File: src/rtl/ad7606_pkg.sv
// Shared types and constants for the AD7606 parallel-interface emulator.
package ad7606_pkg;

  typedef enum logic [1:0] {
    IDLE  = 2'd0,
    RST   = 2'd1,
    CONV  = 2'd2,
    READY = 2'd3
  } state_e;

  localparam int NUM_CH          = 8;
  localparam int PTR_W           = $clog2(NUM_CH);
  localparam int DEF_CONV_CYCLES = 200;
  localparam int CNT_W           = 16;

endpackage : ad7606_pkg

File: src/rtl/ad7606_edge_det.sv
// Registered rise/fall detector: compares the input with its value one cycle earlier.
module ad7606_edge_det #(
  parameter logic RST_VAL = 1'b0
) (
  input  logic clk,
  input  logic rst_n,
  input  logic d_i,
  output logic rise_o,
  output logic fall_o
);

  logic prev_q, prev_d;

  always_comb begin
    prev_d = d_i;
  end

  // NOTE: sequential state uses non-blocking (<=) so every flop samples pre-edge values.
  always_ff @(posedge clk or negedge rst_n) begin
    if (!rst_n) begin
      prev_q <= RST_VAL;
    end else begin
      prev_q <= prev_d;
    end
  end

  assign rise_o = d_i & ~prev_q;
  assign fall_o = ~d_i & prev_q;

endmodule : ad7606_edge_det

File: src/rtl/ad7606_emu.sv
// AD7606 emulator: conversion timing, sample latch and parallel readout.
// Optional protocol checker enabled by defining AD7606_EMU_PROTO_CHECK_EN.
module ad7606_emu
  import ad7606_pkg::*;
#(
  parameter int CONV_CYCLES = DEF_CONV_CYCLES,
  parameter int DATA_W      = 16
) (
  input  logic                     sys_clk_i,
  input  logic                     rst_n_i,
  input  logic                     reset_i,
  input  logic                     convsta_i,
  input  logic                     convstb_i,
  input  logic                     cs_i,
  input  logic                     rd_i,
  input  logic [NUM_CH*DATA_W-1:0] ch_data_i,
  output logic                     busy_o,
  output logic                     frstdata_o,
  output logic [DATA_W-1:0]        ad_data_o
`ifdef AD7606_EMU_PROTO_CHECK_EN
  ,
  output logic                     proto_err_o
`endif
);

  state_e               state_q, state_d;
  logic [CNT_W-1:0]     cnt_q, cnt_d;
  logic [PTR_W-1:0]     ptr_q, ptr_d;
  logic [DATA_W-1:0]    sample_q [NUM_CH];
  logic [DATA_W-1:0]    sample_d [NUM_CH];
  logic [DATA_W-1:0]    data_q, data_d;
  logic                 busy_q, busy_d;
  logic                 first_q, first_d;

  logic conv_in;
  logic cst;
  logic unused_conv_fall;
  logic rd_rise, rd_fall;
  logic reset_rise, reset_fall;

  assign conv_in = convsta_i & convstb_i;

  ad7606_edge_det #(.RST_VAL(1'b1)) u_conv_edge (
    .clk    (sys_clk_i),
    .rst_n  (rst_n_i),
    .d_i    (conv_in),
    .rise_o (cst),
    .fall_o (unused_conv_fall)
  );

  ad7606_edge_det #(.RST_VAL(1'b1)) u_rd_edge (
    .clk    (sys_clk_i),
    .rst_n  (rst_n_i),
    .d_i    (rd_i),
    .rise_o (rd_rise),
    .fall_o (rd_fall)
  );

  ad7606_edge_det #(.RST_VAL(1'b0)) u_reset_edge (
    .clk    (sys_clk_i),
    .rst_n  (rst_n_i),
    .d_i    (reset_i),
    .rise_o (reset_rise),
    .fall_o (reset_fall)
  );

  always_comb begin
    // NOTE: every variable gets a default first so no path leaves it unassigned (no latch).
    state_d  = state_q;
    cnt_d    = cnt_q;
    ptr_d    = ptr_q;
    sample_d = sample_q;
    data_d   = data_q;
    busy_d   = busy_q;
    first_d  = first_q;

    if (reset_i) begin
      state_d = RST;
      busy_d  = 1'b0;
      if (reset_rise) begin
        ptr_d   = '0;
        data_d  = '0;
        first_d = 1'b0;
      end
    end else begin
      unique case (state_q)
        RST: begin
          // Entered only with reset_i high, so the first low cycle is always a fall.
          if (reset_fall) state_d = IDLE;
        end
        IDLE, READY: begin
          if (cst) begin
            state_d = CONV;
            busy_d  = 1'b1;
            cnt_d   = CNT_W'(CONV_CYCLES - 1);
            ptr_d   = '0;
            data_d  = '0;
            first_d = 1'b0;
            for (int i = 0; i < NUM_CH; i++) begin
              sample_d[i] = ch_data_i[i*DATA_W +: DATA_W];
            end
          end else if (state_q == READY && !cs_i) begin
            if (rd_fall) begin
              data_d  = sample_q[ptr_q];
              first_d = (ptr_q == '0);
            end
            if (rd_rise) ptr_d = ptr_q + 1'b1;
          end
        end
        CONV: begin
          if (cnt_q == '0) begin
            state_d = READY;
            busy_d  = 1'b0;
          end else begin
            cnt_d = cnt_q - 1'b1;
          end
        end
        default: state_d = IDLE;
      endcase
    end
  end

  always_ff @(posedge sys_clk_i or negedge rst_n_i) begin
    if (!rst_n_i) begin
      state_q <= IDLE;
      cnt_q   <= '0;
      ptr_q   <= '0;
      data_q  <= '0;
      busy_q  <= 1'b0;
      first_q <= 1'b0;
      // NOTE: the sample bank is reset because readout right after reset must be defined.
      for (int i = 0; i < NUM_CH; i++) begin
        sample_q[i] <= '0;
      end
    end else begin
      state_q  <= state_d;
      cnt_q    <= cnt_d;
      ptr_q    <= ptr_d;
      data_q   <= data_d;
      busy_q   <= busy_d;
      first_q  <= first_d;
      sample_q <= sample_d;
    end
  end

  assign busy_o     = busy_q;
  assign ad_data_o  = (!cs_i && state_q == READY) ? data_q : '0;
  assign frstdata_o = !cs_i && (state_q == READY) && first_q;

`ifdef AD7606_EMU_PROTO_CHECK_EN
  logic [3:0] rdcnt_q, rdcnt_d;
  logic       perr_q, perr_d;
  logic       rd_sel_fall;

  assign rd_sel_fall = rd_fall & ~cs_i;

  always_comb begin
    rdcnt_d = rdcnt_q;
    perr_d  = 1'b0;
    if (cst) begin
      rdcnt_d = '0;
    end else if (rd_sel_fall && rdcnt_q != 4'd9) begin
      rdcnt_d = rdcnt_q + 4'd1;
    end
    if (cst && state_q == CONV) perr_d = 1'b1;
    if (rd_sel_fall && state_q != READY) perr_d = 1'b1;
    // Only the ninth word is flagged; later overruns keep the counter saturated.
    if (!cst && rd_sel_fall && rdcnt_q == 4'd8) perr_d = 1'b1;
  end

  always_ff @(posedge sys_clk_i or negedge rst_n_i) begin
    if (!rst_n_i) begin
      rdcnt_q <= '0;
      perr_q  <= 1'b0;
    end else begin
      rdcnt_q <= rdcnt_d;
      perr_q  <= perr_d;
    end
  end

  assign proto_err_o = perr_q;
`endif

endmodule : ad7606_emu

File: config.mk
export PLATFORM = ihp-sg13g2
export DESIGN_NAME = ad7606_emu
export DESIGN_NICKNAME = d
export VERILOG_FILES = /design/src/rtl/ad7606_pkg.sv /design/src/rtl/ad7606_edge_det.sv /design/src/rtl/ad7606_emu.sv
export SDC_FILE = /design/constraint.sdc
export NUM_CORES = 1
export LEC_CHECK = 0
export BUFFER_PORTS_ARGS = -buffer_cell sg13g2_buf_4
export CAP_MARGIN = 20
export CORE_AREA = 17 17 196 199
export CTS_CLUSTER_SIZE = 4
export DETAILED_ROUTE_END_ITERATION = 12
export DIE_AREA = 0 0 213 216
export MAX_ROUTING_LAYER = Metal4
export PLACE_DENSITY = 0.68
export SYNTH_ARGS = -nofsm -noshare
export SYNTH_HDL_FRONTEND = slang
export SYNTH_HIERARCHICAL = 1
export SYNTH_SLANG_ARGS = --single-unit
File: constraint.sdc
create_clock -name sys_clk_i -period 1.5 [get_ports sys_clk_i]
set_clock_uncertainty 0.15 [all_clocks]
set_input_delay 0.075 -clock sys_clk_i [delete_from_list [all_inputs] [get_ports sys_clk_i]]
set_output_delay 0.075 -clock sys_clk_i [all_outputs]
set_load 0.05 [all_outputs]
==> results.toml, run 1 <==
[run_status]
outcome = "complete, but fails checks"
violations = "max-fanout violations"

[hold_path]
hold_depth = 6
hp-class = "in -> reg"
holdCritStartpoint = "convstb_i"
min_to = "state_q[1]$_DFFE_PN0P_"

[timing]
drv_fanout = 1
setup_viol = 0
fin_crit_sh = 0.975
slew_headroom = 0.893
fin_crit_ps = 1460
finalMaxSlewViolations = 0
rsz0062_at_grt = "true"
worst_pin_slew_ps = 267
max_freq_mhz = 684
fin_ws_ps = 37.0
holdWs_ps = 18.7
finalHoldViolations = 0

[logic_synthesis]
syn_avg_cell_area_um2 = 24.7
synth_fp_nets = 712
syn_inst = 577
yosys_warnings = 6
syn_area_um2 = 14200

[pwr]
power_mw = 14.4
switching_share = 0.168
irDropWorstVdd_mv = 11.5
pwr-share-seq = 0.558
switchingPower_mw = 2.42
power.leakage_nw = 903
intPower_mw = 12.0
p_clk_frac = 0.325
pwr-share-comb = 0.117
powerDensity_nw_per_um2 = 684

[clock_network]
htree_levels = 5
cts_buffer_depth = 3
cts.clk_slew.worst_paths_ps = 30
cts_sinks = 170
tritoncts = "done"
ctsRootBufferMaster = "buf_8"
clk_latency_ps = 370
cts_buffers = 49

[layout]
multi_input_area_um2 = 5400
n_antenna_cell = 0
design_area_um2 = 21000
layout.nets = 1113
fillers = 1331
layout.cells.non_filler = 986
drive_gt1_frac = 0.272
area_growth_pct = 47.7
seqCellArea_um2 = 8330

[setup_path]
cp_max_fo = 6
end_kind = "primary output"
arrival_ps = 1240
slowest_delay_ps = 210
worstPathCellList = "nand3b_1, buf_2, buf_1, nor2_1, buf_4"
r2r_slack_ps = 60
crit_required_ps = 1270
crit_type = "reg -> out"
startpoint_type = "flop"
reg2reg_depth = 9
r2r_start = "state_q[1]$_DFFE_PN0P_"
r2r_end = "data_q[8]$_DFFE_PN0P_"
crit_slowest_cell = "dfrbpq_2"

[grt]
overflow = 0
grt_max_degree = 17
grt_pass1_wl_um = 48100
grt_pass1_vias = 6499
antenna_found_initial = 0
grt_use_total = 0.126

[run]
cap_violations = 0

[placed_design]
hpwl_um = 22600
io_buffer_count = 152
place_area_um2 = 16900
pre_cts_slack_ps = -170
gp_congestion = 0.725
placed_cells = 782

[drt]
wl_metal2_um = 17800
dr_total_vias = 5841
drc = 0
wl_per_cell_um = 31.7
dr_wl_metal4_um = 372
wirelength_um = 31300
drt_iter0_markers = 224
drt_pass1_iterations = 4
final_antenna_net_count = 0
via_per_inst = 5.92
dr_wl_metal3_um = 13100

[floorplanning]
die_y_um = 216
start_util = 0.449
core_um2 = 31700
fp.dieArea_um2 = 46000
die_w_um = 213
num_rows = 47
num_io_pins = 153
n_tap_cell = 0
==> layout make-up <==
cell class | count | share of cell area
Clock buffer | 49 | 0.0715
Clock inverter | 10 | 0.00259
Sequential cell | 170 | 0.396
Inverter | 28 | 0.00725
Multi-Input combinational cell | 340 | 0.257
Timing Repair Buffer | 389 | 0.266
==> power by group through the flow <==
stage	combinational, mW	sequential [mW]	clock [mW]
finish	1.68	8.03	4.67
global route	1.80	8.12	4.90
CTS	1.66	8.03	4.69
detailed placement	1.43	8.08	0
global placement	1.39	8.03	0
floorplan	0.987	7.91	0
==> critical path: cells and delay by family, from the launching register on <==
kind / cells / cell delay (ps)
AND/OR/NAND/NOR: 2 / 280
buffers and inverters: 3 / 370
flip-flops: 1 / 210
==> layer usage <==
metal | vias to the layer above | GRT usage | part of all wire
Metal5 | - | - | 0
Metal4 | 0 | 0.0000936 | 0.012
Metal3 | 75 | 0.141 | 0.42
Metal2 | 2718 | 0.234 | 0.57
Metal1 | 3048 | - | -
==> worst max path at each step <==
| stage | start | to | slack [ps] | depth (start not counted) |
|---|---|---|---|---|
| floorplan | ptr_q[0]$_DFFE_PN0P_ | data_q[5]$_DFFE_PN0P_ | 200 | 6 |
| global placement | convstb_i | sample_q[28]$_DFFE_PN0P_ | 50 | 9 |
| detailed placement | convstb_i | sample_q[95]$_DFFE_PN0P_ | -170 | 10 |
| CTS | convsta_i | sample_q[63]$_DFFE_PN0P_ | 30 | 11 |
| global route | state_q[0]$_DFFE_PN0P_ | ad_data_o[7] | -20 | 5 |
| finish | state_q[1]$_DFFE_PN0P_ | ad_data_o[7] | 40 | 5 |
==> metrics by stage <==
| stage | TNS [ps] | utilization |
|---|---|---|
| global placement | 0 | 0.533 |
| floorplan | 0 | - |
| global route | -89.6 | 0.663 |
| CTS | 0 | 0.656 |
| detailed placement | -1320 | 0.534 |
| finish | 0 | 0.663 |
==> cells in the final DEF, fill, tap and decap left out, types with 3 or more instances in the layout <==
cell type	count
nor2_1	13
nor3_1	3
nand3b_1	3
inv_1	38
a21o_1	6
buf_16	16
buf_1	60
dfrbpq_1	168
mux4_1	32
dlygate4sd3_1	134
and2_1	6
buf_8	60
buf_2	20
nand2b_1	5
o21ai_1	45
nand3_1	3
mux2_1	145
buf_4	148
a21oi_2	3
a21oi_1	14
nor4_1	3
nand2_1	26
nor2b_1	5
nor2_2	16
==> repair_timing <==
item                       in CTS  in global routing
pin swaps                       2                  3
hold buffers                  134                  0
resized for setup              22                 28
setup endpoints to repair      25                 50
hold endpoints to repair      169                  0
setup buffers                   2                  9
==> state kept, by name, indices dropped and copies added (netlist names), 2 cells and up <==
name	flops
cnt_q	16
ptr_q	3
sample_q	128
state_q	2
data_q	16
(Power assumes the default switching activity.)
==> inputs of run 2 (changes only) <==
--- a/config.mk
+++ b/config.mk
@@ -7,13 +7,12 @@
 export LEC_CHECK = 0
 export BUFFER_PORTS_ARGS = -buffer_cell sg13g2_buf_4
 export CAP_MARGIN = 20
-export CORE_AREA = 17 17 196 199
+export CORE_AREA = 17 17 197 200
 export CTS_CLUSTER_SIZE = 4
 export DETAILED_ROUTE_END_ITERATION = 12
-export DIE_AREA = 0 0 213 216
+export DIE_AREA = 0 0 214 217
 export MAX_ROUTING_LAYER = Metal4
-export PLACE_DENSITY = 0.68
+export PLACE_DENSITY = 0.67
 export SYNTH_ARGS = -nofsm -noshare
 export SYNTH_HDL_FRONTEND = slang
-export SYNTH_HIERARCHICAL = 1
 export SYNTH_SLANG_ARGS = --single-unit
==> constraint.sdc (replaced) <==
create_clock -name sys_clk_i -period 1.6 [get_ports sys_clk_i]
set_clock_uncertainty 0.15 [all_clocks]
set_input_delay 0.08 -clock sys_clk_i [delete_from_list [all_inputs] [get_ports sys_clk_i]]
set_output_delay 0.08 -clock sys_clk_i [all_outputs]
set_load 0.05 [all_outputs]
==> run 2 against run 1 <==
Net effect: the run still ends with max-fanout violations unresolved; worst hold slack gained 56 ps; combinational power shrank 8%; first-iteration DRC count grew 31%; final cell count shrank 0.41%; largest cell class unchanged; highest routed layer unchanged.
==> results.toml, run 2 <==
[pwr]
irDropWorstVdd_mv = 15.1
powerDensity_nw_per_um2 = 647
power.leakage_nw = 922
power_mw = 13.4

[logic_synthesis]
yosys_warnings = 1
synth_ff_type = "dfrbpq_1"
synth_seq_area_share = 0.583
yosysMostFrequentCell = "dfrbpq_1"
syn_inst = 580
yosys-top-cells-count = "dfrbpq_1 (170), mux2_1 (134), mux4_1 (32)"
ys_ff_latch = 170
synth_area_leader_cell = "dfrbpq_1"
synth_fp_nets = 715
synthDistinctLibCells = 34
yosysTopAreaCellShare = 0.583
syn_area_um2 = 14300
netlist_top_cells_area = "dfrbpq_1 (58%), mux2_1 (17%), mux4_1 (8.5%), a21o_1 (1.9%), o21ai_1 (1.7%)"
syn_avg_cell_area_um2 = 24.6

[drt]
drt_pass1_iterations = 4
dr_total_vias = 5921
via_per_inst = 6.03
final_antenna_net_count = 0
wirelength_um = 31600
wl_per_cell_um = 32.1
drc = 0
drt_iter0_markers = 294

[floorplanning]
fp.dieArea_um2 = 46400
die_w_um = 214
die_y_um = 217
core_um2 = 31900
n_tap_cell = 0
num_io_pins = 153
num_rows = 47
start_util = 0.448

[layout]
utilization = 0.650
top_regs = "sample_q (128), cnt_q (16), data_q (16)"
drive_gt1_frac = 0.241
final_cell_mix = "dfrbpq_1 (169), buf_4 (156), dlygate4sd3_1 (135), mux2_1 (134), buf_1 (70)"
n_antenna_cell = 0
top_register = "sample_q"
layout.cells.non_filler = 982
largest_reg_flops = 128
final_common_cell = "dfrbpq_1"
area_growth_pct = 45.2
layout.nets = 1109

[grt]
grt_pass1_vias = 6753
overflow = 0
grt_max_degree = 17
grt_use_total = 0.127
grt_pass1_wl_um = 49200
antenna_found_initial = 0

[setup_path]
startpoint_type = "flop"
cp_max_fo = 8
end_kind = "primary output"
crit_required_ps = 1370
arrival_ps = 1300
crit_type = "reg -> out"

[hold_path]
hp-class = "in -> reg"

[clock_network]
tritoncts = "done"
cts.clk_slew.worst_paths_ps = 30
cts_buffers = 49
cts_buffer_depth = 3
cts_sinks = 170
clk_latency_ps = 370
ctsRootBufferMaster = "buf_8"
htree_levels = 5

[timing]
worst_pin_slew_ps = 301
slew_headroom = 0.880
finalMaxSlewViolations = 0
setup_viol = 0
fin_crit_sh = 0.959
finalHoldViolations = 0
drv_fanout = 1
max_freq_mhz = 652
rsz0062_at_grt = "true"
fin_crit_ps = 1530

[placed_design]
io_buffer_count = 152
hpwl_um = 23100
placed_cells = 787
gp_congestion = 0.704

[run_status]
violations = "max-fanout violations"
outcome = "complete, but fails checks"

[run]
cap_violations = 0
[run 2: logic make-up (layout without fill, tap and decap cells)]
| group | after synthesis | after routing | synth area share |
|---|---|---|---|
| simple gates | 120 | 120 | 0.0758 |
| mux | 167 | 167 | 0.257 |
| compound gates | 75 | 75 | 0.0541 |
| buf+inv | 47 | 449 | 0.0291 |
| flops | 170 | 170 | 0.583 |
| xor+xnor | 1 | 1 | 0.00102 |
[run 2: what timing repair did]
item,CTS,global route
endpoints found under the hold margin,162,0
gates resized for setup,1,3
gates cloned,0,0
pin swaps,0,1
setup buffers,0,1
endpoints found under the setup margin,8,16
hold buffers,135,0
[run 2: through the flow]
| step | setup WS [ps] | instance area [um^2] | hold slack (ps) | TNS, ps |
|---|---|---|---|---|
| after floorplan | 306 | 14300 | -37.8 | 0 |
| after global placement | 177 | 17000 | 78.5 | 0 |
| after detailed placement | 121 | 17000 | 80.4 | 0 |
| after CTS | 26.4 | 20700 | 67.1 | 0 |
| after global routing | -31.0 | 20700 | 63.8 | -177 |
| final | 65.8 | 20700 | 74.3 | 0 |
[run 2: area by class of cell]
cell class | count | area [um^2]
fill | 1361 | 11200
sequential | 170 | 8330
multi-input combinational | 363 | 5540
timing repair buffer | 382 | 5270
clock buffer | 49 | 1500
clock inverter | 10 | 54.4
inverter | 8 | 43.5
[run 2: metal layers]
| metal | up-vias | global-route usage | routed length (um) |
|---|---|---|---|
| Metal1 | 3068 | - | - |
| Metal4 | 0 | 0.00260 | 846 |
| Metal3 | 94 | 0.143 | 13500 |
| Metal5 | - | - | 0 |
| Metal2 | 2759 | 0.231 | 17200 |
[run 2: critical path: stages, from the launching register on]
cell,delay (ps)
dfrbpq_1,230
inv_1,100
nor3_2,170
buf_4,160
and2_1,130
buf_4,140
[run 2: final timing paths]
kind	startpoint	endpoint	slack, ps	cells after the start
max	state_q[0]$_DFFE_PN0P_	ad_data_o[13]	70	5
min	rd_i	u_rd_edge.prev_q$_DFF_PN1_	70	3
max in group asynchronous	rst_n_i	data_q[1]$_DFFE_PN0P_	580	4
min in group asynchronous	rst_n_i	sample_q[122]$_DFFE_PN0P_	160	2
min reg2reg	cnt_q[12]$_DFFE_PN0P_	cnt_q[12]$_DFFE_PN0P_	150	1
max reg2reg	u_conv_edge.prev_q$_DFF_PN1_	sample_q[78]$_DFFE_PN0P_	150	6
[run 2: where the power goes]
group	internal [mW]	total [mW]	switching, mW
sequential	7.10	7.50	0.394
combinational	1.08	1.55	0.470
clock	2.98	4.36	1.38
